$ cat config.mk
export PLATFORM = asap7
export DESIGN_NAME = instruction_fetch_unit_flat
export DESIGN_NICKNAME = d
export VERILOG_FILES = /design/src/rtl/instruction_fetch_unit_if.sv /design/src/rtl/instruction_fetch_unit.sv /design/src/flat_wrapper.sv
export SDC_FILE = /design/constraint.sdc
export NUM_CORES = 1
export LEC_CHECK = 0
export BUFFER_PORTS_ARGS = -buffer_cell BUFx3_ASAP7_75t_R
export CAP_MARGIN = 20
export CORE_ASPECT_RATIO = 0.7
export CORE_MARGIN = 0.75
export CORE_UTILIZATION = 40
export CORNER = WC
export DETAILED_ROUTE_END_ITERATION = 12
export HOLD_SLACK_MARGIN = 10.0
export REMOVE_ABC_BUFFERS = 1
export SYNTH_ARGS = -nofsm -noshare
export SYNTH_HDL_FRONTEND = slang
export SYNTH_SLANG_ARGS = --single-unit
$ cat constraint.sdc
# times in ps, capacitances in fF
create_clock -name clk -period 550 [get_ports clk]
set_input_delay 82.5 -clock clk [delete_from_list [all_inputs] [get_ports clk]]
set_output_delay 82.5 -clock clk [all_outputs]
set_load 3 [all_outputs]
$ cat src/rtl/instruction_fetch_unit_if.sv
// Instruction memory request/response bundle.
// Single outstanding valid/ready request, rvalid response.
interface instruction_fetch_unit_if #(
  parameter int XLEN = 32
);
  logic            req;
  logic [XLEN-1:0] addr;
  logic            ready;
  logic            rvalid;
  logic [31:0]     rdata;

  modport master (
    output req,
    output addr,
    input  ready,
    input  rvalid,
    input  rdata
  );

  modport slave (
    input  req,
    input  addr,
    output ready,
    output rvalid,
    output rdata
  );
endinterface

$ cat src/rtl/instruction_fetch_unit.sv
// Fetch stage: owns fetch PC, one outstanding imem request,
// one-entry stall buffer, redirect kill of in-flight responses.
module instruction_fetch_unit #(
  parameter int              XLEN         = 32,
  parameter logic [XLEN-1:0] RESET_VECTOR = '0
) (
  input  logic                    clk,
  input  logic                    reset,
  input  logic                    stall,
  input  logic                    redirect_valid,
  input  logic [XLEN-1:0]         redirect_pc,
  input  logic                    bp_taken,
  input  logic [XLEN-1:0]         bp_target,
  instruction_fetch_unit_if.master imem,
  output logic                    IF_valid,
  output logic [XLEN-1:0]         IF_pc,
  output logic [XLEN-1:0]         IF_pc_plus_4,
  output logic [31:0]             IF_instruction,
  output logic                    IF_branch_estimation
);

  localparam logic [31:0] NOP = 32'h0000_0013;

  typedef enum logic [1:0] {
    IDLE, WAIT, KILL, HOLD
  } state_t;

  typedef struct packed {
    logic [XLEN-1:0] pc;
    logic [31:0]     instr;
    logic            est;
  } fetch_t;

  state_t          state, state_n;
  logic [XLEN-1:0] fetch_pc;
  logic [XLEN-1:0] req_pc;
  logic            req_est;
  fetch_t          buf_q;

  logic slot_free;
  logic accept;
  logic load_out;
  logic load_buf;
  logic pop_buf;
  logic bubble;

  assign slot_free = !IF_valid || !stall;
  assign imem.addr = fetch_pc;
  assign imem.req  = reset && !redirect_valid &&
                     (state == IDLE ||
                      (state == WAIT && imem.rvalid && slot_free));
  assign accept    = imem.req && imem.ready;

  // State register
  always_ff @(posedge clk or negedge reset) begin
    if (!reset) state <= IDLE;
    else        state <= state_n;
  end

  // Next state and datapath controls
  always_comb begin
    state_n  = state;
    load_out = 1'b0;
    load_buf = 1'b0;
    pop_buf  = 1'b0;
    bubble   = 1'b0;
    if (redirect_valid) begin
      if ((state == WAIT || state == KILL) && !imem.rvalid)
        state_n = KILL;
      else
        state_n = IDLE;
    end else begin
      unique case (state)
        IDLE: begin
          bubble = !stall;
          if (accept) state_n = WAIT;
        end
        WAIT: begin
          if (imem.rvalid && slot_free) begin
            load_out = 1'b1;
            state_n  = accept ? WAIT : IDLE;
          end else if (imem.rvalid) begin
            load_buf = 1'b1;
            state_n  = HOLD;
          end else begin
            bubble = !stall;
          end
        end
        KILL: begin
          bubble = !stall;
          if (imem.rvalid) state_n = IDLE;
        end
        HOLD: begin
          if (!stall) begin
            pop_buf = 1'b1;
            state_n = IDLE;
          end
        end
        default: state_n = IDLE;
      endcase
    end
  end

  // Fetch PC and request context
  always_ff @(posedge clk or negedge reset) begin
    if (!reset) begin
      fetch_pc <= RESET_VECTOR;
      req_pc   <= '0;
      req_est  <= 1'b0;
    end else begin
      if (redirect_valid)
        fetch_pc <= {redirect_pc[XLEN-1:2], 2'b00};
      else if (accept)
        fetch_pc <= bp_taken ? bp_target
                             : fetch_pc + XLEN'(4);
      if (accept) begin
        req_pc  <= fetch_pc;
        req_est <= bp_taken;
      end
    end
  end

  // IF/ID outputs and stall buffer
  always_ff @(posedge clk or negedge reset) begin
    if (!reset) begin
      IF_valid             <= 1'b0;
      IF_pc                <= '0;
      IF_pc_plus_4         <= '0;
      IF_instruction       <= NOP;
      IF_branch_estimation <= 1'b0;
      buf_q                <= '0;
    end else if (redirect_valid) begin
      IF_valid <= 1'b0;
      buf_q    <= '0;
    end else if (load_out) begin
      IF_valid             <= 1'b1;
      IF_pc                <= req_pc;
      IF_pc_plus_4         <= req_pc + XLEN'(4);
      IF_instruction       <= imem.rdata;
      IF_branch_estimation <= req_est;
    end else if (pop_buf) begin
      IF_valid             <= 1'b1;
      IF_pc                <= buf_q.pc;
      IF_pc_plus_4         <= buf_q.pc + XLEN'(4);
      IF_instruction       <= buf_q.instr;
      IF_branch_estimation <= buf_q.est;
      buf_q                <= '0;
    end else if (load_buf) begin
      buf_q <= '{pc: req_pc, instr: imem.rdata, est: req_est};
    end else if (bubble) begin
      IF_valid <= 1'b0;
    end
  end

endmodule

$ cat src/flat_wrapper.sv
// flat-port wrapper written by rule: the top's interface ports become plain ports
module instruction_fetch_unit_flat 
#(
  parameter int              XLEN         = 32,
  parameter logic [XLEN-1:0] RESET_VECTOR = '0
)
  (clk, reset, stall, redirect_valid, redirect_pc, bp_taken, bp_target, IF_valid, IF_pc, IF_pc_plus_4, IF_instruction, IF_branch_estimation, imem_req, imem_addr, imem_ready, imem_rvalid, imem_rdata);
  instruction_fetch_unit_if #(.XLEN(XLEN)) imem_i ();
  input  logic clk;
  input  logic reset;
  input  logic stall;
  input  logic redirect_valid;
  input  logic [XLEN-1:0] redirect_pc;
  input  logic bp_taken;
  input  logic [XLEN-1:0] bp_target;
  output logic IF_valid;
  output logic [XLEN-1:0] IF_pc;
  output logic [XLEN-1:0] IF_pc_plus_4;
  output logic [31:0] IF_instruction;
  output logic IF_branch_estimation;
  output wire logic [$bits(imem_i.req)-1:0] imem_req;
  output wire logic [$bits(imem_i.addr)-1:0] imem_addr;
  input wire logic [$bits(imem_i.ready)-1:0] imem_ready;
  input wire logic [$bits(imem_i.rvalid)-1:0] imem_rvalid;
  input wire logic [$bits(imem_i.rdata)-1:0] imem_rdata;
  assign imem_req = imem_i.req;
  assign imem_addr = imem_i.addr;
  assign imem_i.ready = imem_ready;
  assign imem_i.rvalid = imem_rvalid;
  assign imem_i.rdata = imem_rdata;
  instruction_fetch_unit #(.XLEN(XLEN), .RESET_VECTOR(RESET_VECTOR)) u_core (.clk(clk), .reset(reset), .stall(stall), .redirect_valid(redirect_valid), .redirect_pc(redirect_pc), .bp_taken(bp_taken), .bp_target(bp_target), .imem(imem_i), .IF_valid(IF_valid), .IF_pc(IF_pc), .IF_pc_plus_4(IF_pc_plus_4), .IF_instruction(IF_instruction), .IF_branch_estimation(IF_branch_estimation));
endmodule
Yosys cells after proc, flatten, opt, wreduce, memory -nomap -nowiden. Cells that the tools add are included.

Output and inout port bits: 131. Logic and storage cells: 92. Register bits: 230. Bits of input ports: 103.

Bitwise logic cells: 1. Multiplexer cells: 43. Reduce and logical (&&, ||, !) cells: 24. Equality and inequality tests: 9. Add/subtract/negate cells: 3.

Operator list (count): 32-bit two-way mux (9); 65-bit two-way mux (4); 32-bit by 3-bit adder with 32-bit output, second input constant (3); 1-bit two-way mux (21); 2-bit two-way mux (7); 2-bit case mux with 4 select lines (1); 1-bit logical AND (7); 3-bit != test, second input constant (2); 2-bit AND reduction (3); 2-bit equality test, second input constant (2); 1-bit zero test (4); 4-bit by 3-bit != test with 1-bit output, second input constant (1); 4-bit != test, second input constant (1); 4-bit AND reduction (1); 2-bit nonzero test (2); 4-bit nonzero test (1); 1-bit logical OR (3); 3-bit by 2-bit != test with 1-bit output, second input constant (1); 3-bit nonzero test (1); 2-bit by 1-bit equality test with 1-bit output, second input constant (1); 2-bit zero test (1); 2-bit != test, second input constant (1); 1-bit case mux with 2 select lines (1); 2-bit OR reduction (1); 1-bit inverter (1).

Depth between registers and ports, before layout. Gate-level depths: netlist (run 1).

Depth after elaboration: 11. Depth in mapped cells: 13. Gate-level depth less buffers: 7.

Worst setup path after synthesis (run 1). No wires, ideal clock.

Path type: register -> register. Start point: register u_core.fetch_pc[6], in the netlist u_core.imem.addr[6]. End point: register u_core.fetch_pc[31], in the netlist u_core.imem.addr[31]. Path slack: -72.5 ps. Required time: 514.2 ps. Setup time: 35.8 ps. Period minus slack after synthesis: 622.5 ps. Stages on the path, launching flop included: 9. Buffers on the path: 1. Arrival time: 586.7 ps. Cell sequence: DFFASRHQNx1 > OR5x1 > BUFx3 > OR4x2 > OR4x1 > OR5x1 > OR3x1 > XNOR2x1 > AO221x1.

Word-level cells in the longest chain between the ends: 4.

RTL lines: start: declaration (RTL line instruction_fetch_unit.sv:35) `logic [XLEN-1:0] fetch_pc;`; start signal: assignment (RTL line instruction_fetch_unit.sv:112) `fetch_pc <= {redirect_pc[XLEN-1:2], 2'b00};`; start signal: assignment (RTL line instruction_fetch_unit.sv:114) `fetch_pc <= bp_taken ? bp_target`; 32-bit by 3-bit adder with 32-bit output (RTL line instruction_fetch_unit.sv:115) `: fetch_pc + XLEN'(4);`; 32-bit two-way mux (RTL line instruction_fetch_unit.sv:114); 32-bit two-way mux (RTL line instruction_fetch_unit.sv:113) `else if (accept)`; 32-bit two-way mux (RTL line instruction_fetch_unit.sv:111) `if (redirect_valid)`.

No other way between the ends. The select of a mux whose other input is x is not followed. A chain may end at the register's enable or synchronous reset.

Worst setup path after layout (run 1).
Start point: register u_core.state[0]. End point: register u_core.IF_pc_plus_4[29].

Word-level cells in the longest chain between the ends: 5. Elaborated cells on any way between the ends: 9. Those cells by class: eq/ne: 2; mux: 5; reduce/logical: 2.

RTL lines: start: declaration (RTL line instruction_fetch_unit.sv:34) `state_t state, state_n;`; start signal: assignment (RTL line instruction_fetch_unit.sv:57) `else state <= state_n;`; 2-bit equality test / 2-bit by 1-bit equality test with 1-bit output (equally long branches) (RTL line instruction_fetch_unit.sv:73) `unique case (state)`; 1-bit two-way mux (RTL line instruction_fetch_unit.sv:73); 1-bit two-way mux (RTL line instruction_fetch_unit.sv:67) `if (redirect_valid) begin`; 2-bit nonzero test (no source line); 2-bit AND reduction (no source line); end signal: assignment (RTL line instruction_fetch_unit.sv:138) `IF_pc_plus_4 <= req_pc + XLEN'(4);`; end signal: assignment (RTL line instruction_fetch_unit.sv:144) `IF_pc_plus_4 <= buf_q.pc + XLEN'(4);`; end: declaration (RTL line instruction_fetch_unit.sv:17) `output logic [XLEN-1:0] IF_pc_plus_4,`.

Several ways; a longest one is shown, not always the timed one.

==> results of run 1 <==
through the flow:
step	power [uW]	utilization	cells
finish	1069	0.5174	1971
global route	1104	0.5174	1971
CTS	1075	0.5155	1967
detailed placement	775.8	0.4932	1891
global placement	774.1	0.4932	1891
floorplan	632.9	-	1356
cell usage after synthesis, types with 22 or more instances:
master / n
INVx1: 177
AOI21x1: 48
OR2x2: 22
OR3x1: 41
NAND2x1: 112
DFFASRHQNx1: 228
BUFx2: 90
OAI22x1: 32
OA21x2: 62
AND3x1: 45
AND2x2: 29
AO22x1: 38
OR4x1: 27
OA211x2: 52
OAI21x1: 22
AO21x1: 88
power groups by stage:
stage / combinational (uW) / sequential (uW) / clock, uW
after floorplan: 194 / 439 / 0
after global placement: 335 / 439 / 0
after detailed placement: 337 / 439 / 0
after CTS: 342 / 433 / 300
after global routing: 357 / 437 / 310
final: 340 / 433 / 296
final cells by class:
type	instances	area (sq um)
tie	228	9.973
sequential	228	86.43
fill	2365	214.0
timing repair buffer	427	37.11
inverter	178	7.815
tap	163	4.753
clock buffer	22	5.424
multi-input combinational	723	77.80
clock inverter	2	0.1895
worst max-delay path, delay by kind of cell, from the launching register on:
family | cells | cell delay [ps]
buf+inv | 3 | 115
compound gates | 3 | 165
simple gates | 3 | 181
flops | 1 | 110
registers in the layout, summed over array words and instances, names as in the netlist:
name and cells:
u_core.state 2, u_core.IF_pc_plus_4 32, u_core.IF_instruction 32, u_core.req_est 1, u_core.buf_q 65, u_core.IF_branch_estimation 1
u_core.req_pc 32, u_core.IF_valid 1, u_core.IF_pc 30, u_core.imem.addr 32
routing by layer:
layer,GRT usage,share of wire
M4,0.02625,0.11
M3,0.1988,0.45
M2,0.2759,0.40
M5,0.02403,0.040
M7,0,0
M6,0,0
timing repair:
item / CTS / global route
cloned: 2 / 0
gates resized for setup: 14 / 13
endpoints found under the hold margin: 61 / 0
setup buffers: 7 / 4
endpoints found under the setup margin: 46 / 50
hold buffers: 43 / 0
pin swaps: 14 / 17
cells by family (layout without fill, tap and decap cells):
group,Yosys count,count (layout),synth area share
flip-flops,228,228,0.4828
AND/OR/NAND/NOR,313,313,0.1599
other,1,228,0.0002443
XOR/XNOR,19,19,0.01710
AO/OA/AOI/OAI,390,391,0.2546
buffers and inverters,278,629,0.08535
path summary, 6_finish.rpt:
check | endpoint | depth (start not counted) | startpoint | slack (ps)
worst max-delay path | u_core.IF_pc_plus_4[29] | 9 | u_core.state[0] | -37
worst min register to register | u_core.IF_pc_plus_4[12] | 1 | u_core.IF_pc_plus_4[12] | 83
worst min-delay path | u_core.imem.addr[2] | 3 | redirect_pc[2] | 18
min in group asynchronous | u_core.IF_instruction[29] | 3 | reset | 46
worst max register to register | u_core.IF_pc_plus_4[29] | 9 | u_core.state[0] | -37
max in group asynchronous | u_core.req_pc[28] | 4 | reset | 317
==> impl_metrics.env, run 1 <==
export IMPL_status="finished with violations"
export IMPL_violations="setup timing"
export IMPL_finalInstanceArea_sq_um=229.5
export IMPL_wirelength_um=4599
export IMPL_mostFrequentLayoutCell="BUFx3"
export IMPL_ir_drop_mv=2.026
export IMPL_synth_warnings=1
export IMPL_clock_sinks=228
export IMPL_crit_path_start_kind="flip-flop"
export IMPL_ys_ff_latch=228
export IMPL_h_tree_depth=1
export IMPL_critPathKind="flip-flop to flip-flop"
export IMPL_postRouteAntennaNets=0
export IMPL_pwr_share_comb=0.318
export IMPL_crit_chain="BUFx3, AO211x2, OR5x1, AO221x2, OR3x1, BUFx6f, BUFx6f, OR3x1, OA211x2"
export IMPL_fmax_ghz=1.705
export IMPL_dr_first_iter_drc_count=391
export IMPL_drcViolationCount=0
export IMPL_synthArstFlopShare=1.000
export IMPL_switching_share=0.3307
export IMPL_port_buffers=231
export IMPL_cp_required_ps=657
export IMPL_grt_pass1_vias=12920
export IMPL_seq_area_frac_synth=0.4828
export IMPL_coreArea_sq_um=443.5
export IMPL_sequentialPowerShare=0.405
export IMPL_p_clk_frac=0.277
export IMPL_dpl_cell_area_sq_um=218.7
export IMPL_drt_m2_wl_um=1833
export IMPL_clk_path_buf_depth=3
export IMPL_synth_cell_types=38
export IMPL_worst_clock_skew_ps=9.674
export IMPL_slowest_stage="DFFASRHQNx1"
export IMPL_grt_first_pass_wirelength_um=6974
export IMPL_worst_hold_slack_ps=18.05
export IMPL_maxCapViolCount=0
export IMPL_grt_max_degree=86
export IMPL_avgSynthCellArea_sq_um=0.1457
export IMPL_dp_hpwl_um=3363
export IMPL_drive_gt1_frac=0.3673
export IMPL_routed_via_count=14380
export IMPL_mostFrequentLayoutCells="BUFx3 (252), DFFASRHQNx1 (228), TIEHIx1 (228)"
export IMPL_power_density_nw_per_um2=4656
export IMPL_fin_crit_sh=1.066
export IMPL_cell_internal_pwr_uw=712.8
export IMPL_die_y_um=19.20
export IMPL_detail_route_wl_per_cell_um=2.333
export IMPL_start_util=0.4036
export IMPL_dr_pass1_iters=4
export IMPL_synthesis_area_sq_um=179.0
export IMPL_antenna_cells=0
export IMPL_gp_congestion=0.5729
export IMPL_min_period_ps=586.5
export IMPL_arrival_ps=694
export IMPL_die_w_um=26.79
export IMPL_cts_root_buf="BUFx8"
export IMPL_die_area_sq_um=514.3
export IMPL_cts_tree="done"
export IMPL_grt_setup_unrepaired="true"
export IMPL_synthCells=1229
export IMPL_rows=65
export IMPL_endpoint_kind="flip-flop"
export IMPL_synthTopCellsByArea="DFFASRHQNx1 (48%), NAND2x1 (5.5%), INVx1 (4.3%), AO21x1 (4.3%), BUFx2 (3.7%)"
export IMPL_yosysTopAreaCell="DFFASRHQNx1"
export IMPL_grt_overflow=0
export IMPL_synthToLayoutAreaGrowth_pct=28.19
export IMPL_pin_count=234
export IMPL_synth_top_area_frac=0.4828
export IMPL_place_ws_ps=-31.67
export IMPL_worstPathMaxFanout=8
export IMPL_finalSetupTns_ps=-562.1
export IMPL_power_leakage_uw=2.473
export IMPL_numCtsBuffers=15
export IMPL_clk_pin_slew_ps=23
export IMPL_clk_latency_ps=117
export IMPL_nets=1904
export IMPL_vias_per_cell=7.295
export IMPL_grt_usage=0.1066
export IMPL_hold_viol=0
export IMPL_final_max_slew_viol_count=0
export IMPL_tightestPinTransition_ps=228.4
export IMPL_cpPeakStageDelay_ps=110
export IMPL_setup_ws_ps=-36.52
export IMPL_setup_viol=25
export IMPL_slew_headroom=0.2863
export IMPL_dr_wl_m3_um=2088
export IMPL_switchingPower_uw=353.4
export IMPL_hold_path_class="input port to flip-flop"
export IMPL_dr_wl_m4_um=491
export IMPL_synth_main_ff_cell="DFFASRHQNx1"
(Power assumes the default switching activity.)
==> run 2, diff against run 1 <==
- REMOVE_ABC_BUFFERS: 1 -> not set
==> impl_metrics.env, run 2 (synthesized netlist as in run 1, its figures left out) <==
export IMPL_start_util=0.4036
export IMPL_drcViolationCount=0
export IMPL_drive_gt1_frac=0.3747
export IMPL_clock_sinks=228
export IMPL_status="finished with violations"
export IMPL_clk_path_buf_depth=3
export IMPL_dr_pass1_iters=4
export IMPL_fmax_ghz=1.699
export IMPL_ff_latch_area_sq_um=86.43
export IMPL_cp_startpoint="u_core.state[0]"
export IMPL_mostFrequentLayoutCell="BUFx3"
export IMPL_tightestPinTransition_ps=242.1
export IMPL_die_area_sq_um=514.3
export IMPL_detail_route_wl_per_cell_um=2.188
export IMPL_port_buffers=231
export IMPL_ir_drop_mv=2.387
export IMPL_r2r_start="u_core.state[0]"
export IMPL_top_register="u_core.buf_q"
export IMPL_clk_latency_ps=123
export IMPL_violations="setup timing"
export IMPL_cp_endpoint="u_core.IF_pc_plus_4[30]"
export IMPL_h_tree_depth=1
export IMPL_setup_viol=65
export IMPL_dr_wl_m4_um=405
export IMPL_antenna_cells=0
export IMPL_cts_tree="done"
export IMPL_grt_overflow=0
export IMPL_vias_per_cell=7.080
export IMPL_dr_wl_m3_um=2024
export IMPL_postRouteAntennaNets=0
export IMPL_mostFrequentLayoutCells="BUFx3 (262), DFFASRHQNx1 (228), TIEHIx1 (228)"
export IMPL_grt_pass1_vias=12720
export IMPL_worst_clock_skew_ps=14.48
export IMPL_finalSetupTns_ps=-1394
export IMPL_maxCapViolCount=0
export IMPL_hold_path_class="input port to flip-flop"
export IMPL_r2r_setup_slack_ps=-39
export IMPL_dr_first_iter_drc_count=343
export IMPL_arrival_ps=692
export IMPL_endpoint_kind="flip-flop"
export IMPL_nets=1924
export IMPL_final_max_slew_viol_count=0
export IMPL_critPathKind="flip-flop to flip-flop"
export IMPL_grt_setup_unrepaired="true"
export IMPL_worstPathMaxFanout=17
export IMPL_grt_max_degree=65
export IMPL_multiInputGateArea_sq_um=77.73
export IMPL_p_total_uw=1062
export IMPL_finalNonFillerCells=1991
export IMPL_synthToLayoutAreaGrowth_pct=28.95
export IMPL_drt_m2_wl_um=1779
export IMPL_rows=65
export IMPL_die_y_um=19.20
export IMPL_largest_reg_flops=65
export IMPL_hold_viol=0
export IMPL_fillers=2320
export IMPL_fin_crit_sh=1.070
export IMPL_setup_ws_ps=-38.56
export IMPL_pin_count=234
export IMPL_grt_usage=0.1000
export IMPL_gp_congestion=0.5822
export IMPL_coreArea_sq_um=443.5
export IMPL_dp_hpwl_um=3211
export IMPL_numCtsBuffers=15
export IMPL_reg2regPathDepth=9
export IMPL_cts_root_buf="BUFx8"
export IMPL_post_route_util=0.5205
export IMPL_crit_path_start_kind="flip-flop"
export IMPL_routed_via_count=14100
export IMPL_r2r_end="u_core.IF_pc_plus_4[30]"
export IMPL_place_ws_ps=-27.66
export IMPL_cp_required_ps=653
export IMPL_power_density_nw_per_um2=4600
export IMPL_clk_pin_slew_ps=24
export IMPL_wirelength_um=4356
export IMPL_grt_first_pass_wirelength_um=6634
export IMPL_die_w_um=26.79
export IMPL_min_period_ps=588.6
export IMPL_slew_headroom=0.2434
export IMPL_dp_cells=1898
export IMPL_power_leakage_uw=2.514
-- run 2: how the worst min path moves through the flow --
stage | endpoint | slack, ps | start | depth (start not counted)
after CTS | u_core.imem.addr[10] | 10 | bp_target[10] | 3
final | u_core.imem.addr[0] | 17 | bp_target[0] | 3
after floorplan | u_core.IF_instruction[0] | 40 | reset | 0
after global routing | u_core.imem.addr[0] | 11 | bp_target[0] | 3
after detailed placement | u_core.IF_pc_plus_4[11] | 83 | u_core.IF_pc_plus_4[11] | 1
after global placement | u_core.IF_pc[5] | 83 | u_core.IF_pc[5] | 1
-- run 2: timing repair --
action	CTS	global route
pin swaps	7	8
hold buffers	43	6
gates cloned	0	2
setup buffers	9	9
endpoints found under the hold margin	63	4
resized for setup	3	39
endpoints found under the setup margin	25	82
-- run 2: routing by layer --
layer	track usage	part of all wire	up-vias
M1	-	-	5179
M2	0.2558	0.41	7900
M3	0.1916	0.46	833
M4	0.02511	0.093	185
M5	0.01838	0.034	0
M6	0	0	0
M7	0	0	-
-- run 2: area by class of cell --
class                      count  area share
clock buffer                  18     0.02046
clock inverter                 6    0.003663
inverter                     178     0.03398
multi-input combinational    722      0.3367
sequential                   228      0.3744
tap                          163     0.02059
tie                          228     0.04320
timing repair buffer         448      0.1670
-- run 2: critical path: stages, from the launching register on --
cell and delay (ps):
DFFASRHQNx1 121, INVx5 18, OA211x2 72, BUFx6f 42, AO21x1 34, AO222x2 63, OR3x1 57, BUFx6f 44
OR4x1 57, OA211x2 57
-- run 2: report_power, final --
part | internal, uW | switching, uW | total [uW]
registers | 387 | 46.9 | 434
logic | 165 | 172 | 340
clock network | 146 | 142 | 288
total | 698 | 361 | 1060
-- run 2: through the flow --
stage,instance area (sq um),hold WS (ps)
floorplan,190.0,39.66
global placement,219.0,82.60
detailed placement,219.0,82.90
CTS,228.4,10.31
global route,230.9,11.20
finish,230.9,17.29
==> run 3, diff against run 2 <==
- CORE_UTILIZATION: 40 -> 45
- PLACE_DENSITY: not set -> 0.7
==> impl_metrics.env, run 3 (synthesized netlist as in run 1, its figures left out) <==
export IMPL_dr_wl_m3_um=1962
export IMPL_final_max_slew_viol_count=0
export IMPL_dr_pass1_iters=4
export IMPL_violations="setup timing"
export IMPL_h_tree_depth=1
export IMPL_slew_headroom=0.3004
export IMPL_cts_tree="done"
export IMPL_port_buffers=231
export IMPL_p_clk_frac=0.272
export IMPL_die_w_um=25.34
export IMPL_sequentialPowerShare=0.410
export IMPL_setup_ws_ps=-25.12
export IMPL_clk_pin_slew_ps=24
export IMPL_min_period_ps=575.1
export IMPL_endpoint_kind="flip-flop"
export IMPL_p_total_uw=1061
export IMPL_tightestPinTransition_ps=223.9
export IMPL_top_register="u_core.buf_q"
export IMPL_vias_per_cell=7.325
export IMPL_fmax_ghz=1.739
export IMPL_gp_congestion=0.5597
export IMPL_grt_overflow=0
export IMPL_hold_viol=0
export IMPL_finalSetupTns_ps=-219.3
export IMPL_mostFrequentLayoutCells="BUFx3 (254), DFFASRHQNx1 (228), TIEHIx1 (228)"
export IMPL_clk_path_buf_depth=3
export IMPL_dpl_cell_area_sq_um=216.8
export IMPL_clk_latency_ps=118
export IMPL_nets=1908
export IMPL_worstHoldStart="bp_target[0]"
export IMPL_wirelength_um=4296
export IMPL_cp_required_ps=651
export IMPL_drt_m2_wl_um=1704
export IMPL_grt_pass1_vias=12940
export IMPL_ir_drop_mv=2.737
export IMPL_post_route_util=0.5841
export IMPL_r2r_end="u_core.IF_pc_plus_4[22]"
export IMPL_r2r_start="u_core.state[0]"
export IMPL_coreArea_sq_um=392.2
export IMPL_power_leakage_uw=2.508
export IMPL_rows=61
export IMPL_die_area_sq_um=460.8
export IMPL_min_to="u_core.imem.addr[0]"
export IMPL_largest_reg_flops=65
export IMPL_fin_crit_sh=1.046
export IMPL_dp_cells=1840
export IMPL_grt_usage=0.1111
export IMPL_numCtsBuffers=14
export IMPL_die_y_um=18.19
export IMPL_switchingPower_uw=353.4
export IMPL_grt_max_degree=68
export IMPL_dr_wl_m4_um=502
export IMPL_crit_path_start_kind="flip-flop"
export IMPL_grt_first_pass_wirelength_um=6707
export IMPL_routed_via_count=14170
export IMPL_critPathKind="flip-flop to flip-flop"
export IMPL_grt_setup_unrepaired="true"
export IMPL_dr_first_iter_drc_count=394
export IMPL_reg2regPathDepth=10
export IMPL_mostFrequentLayoutCell="BUFx3"
export IMPL_worstPathMaxFanout=6
export IMPL_clock_sinks=228
export IMPL_setup_viol=20
export IMPL_cell_internal_pwr_uw=705.4
export IMPL_start_util=0.4565
export IMPL_status="finished with violations"
export IMPL_finalInstanceArea_sq_um=229.1
export IMPL_drive_gt1_frac=0.3690
export IMPL_cts_root_buf="BUFx8"
export IMPL_antenna_cells=0
export IMPL_arrival_ps=676
export IMPL_switching_share=0.3330
export IMPL_maxCapViolCount=0
export IMPL_r2r_setup_slack_ps=-25
export IMPL_worst_clock_skew_ps=11.20
export IMPL_pin_count=234
export IMPL_finalNonFillerCells=1935
export IMPL_dp_hpwl_um=3098
export IMPL_pwr_share_comb=0.319
export IMPL_hold_path_class="input port to flip-flop"
export IMPL_hold_path_cell_count=3
export IMPL_power_density_nw_per_um2=4633
export IMPL_synthToLayoutAreaGrowth_pct=27.96
export IMPL_postRouteAntennaNets=0
export IMPL_drcViolationCount=0
export IMPL_detail_route_wl_per_cell_um=2.220
## run 3: cell types whose count changed in the layout (fill, tap and decap cells not counted), sizes merged
cell     previous run  this run
BUF               466       452
CKINVDC             1         0
INV               183       182
OA211              52        53
## run 3: how the worst max path moves through the flow
| stage | slack, ps | endpoint | depth (start not counted) | from |
|---|---|---|---|---|
| final | -25 | u_core.IF_pc_plus_4[22] | 10 | u_core.state[0] |
| after global routing | -33 | u_core.imem.addr[31] | 7 | u_core.imem.addr[2] |
| after CTS | -21 | u_core.imem.addr[31] | 7 | u_core.imem.addr[2] |
| after detailed placement | -26 | u_core.imem.addr[31] | 7 | u_core.imem.addr[4] |
| after global placement | -20 | u_core.imem.addr[31] | 7 | u_core.imem.addr[4] |
| after floorplan | -72 | u_core.imem.addr[31] | 8 | u_core.imem.addr[5] |
## run 3: power by group through the flow
stage	Combinational [uW]	Clock (uW)	Sequential (uW)
floorplan	207	0	438
global placement	331	0	441
detailed placement	333	0	441
CTS	339	292	435
global route	355	305	439
finish	338	288	435
## run 3: metrics by stage
step	worst slack (ps)	hold slack, ps
after floorplan	-71.53	39.66
after global placement	-20.33	82.41
after detailed placement	-25.89	83.00
after CTS	-21.08	12.16
after global routing	-33.14	11.32
final	-25.12	17.47
## run 3: timing repair
item / 4_1_cts / 5_1_grt
pin swaps: 19 / 9
hold buffers: 43 / 1
gates resized for setup: 14 / 27
cloned: 5 / 1
endpoints found under the setup margin: 35 / 59
setup buffers: 12 / 10
hold endpoints to repair: 58 / 1
## run 3: worst max-delay path, cell delays in order (launching register included)
cell,delay (ps)
DFFASRHQNx1,90
BUFx3,38
INVx5,12
OA211x2,74
BUFx3,43
AND3x1,28
AO21x1,44
OR3x2,73
BUFx6f,39
OR5x1,59
OA211x2,55
## run 3: metal layers
metal  global-route usage  up-vias  share of wire
M7                      0        -              0
M6                      0        0              0
M5                0.01731        0          0.029
M4                0.02837      166           0.12
M3                 0.2091     1051           0.46
M2                 0.2923     7807           0.40
M1                      -     5150              -
## run 3: cell type report
type | count | area [sq um]
Tap cell | 122 | 3.558
Clock inverter | 4 | 0.3645
Timing Repair Buffer | 432 | 37.91
Multi-Input combinational cell | 723 | 77.90
Tie cell | 228 | 9.973
Clock buffer | 20 | 5.103
Sequential cell | 228 | 86.43
Fill cell | 2073 | 163.1
Inverter | 178 | 7.844
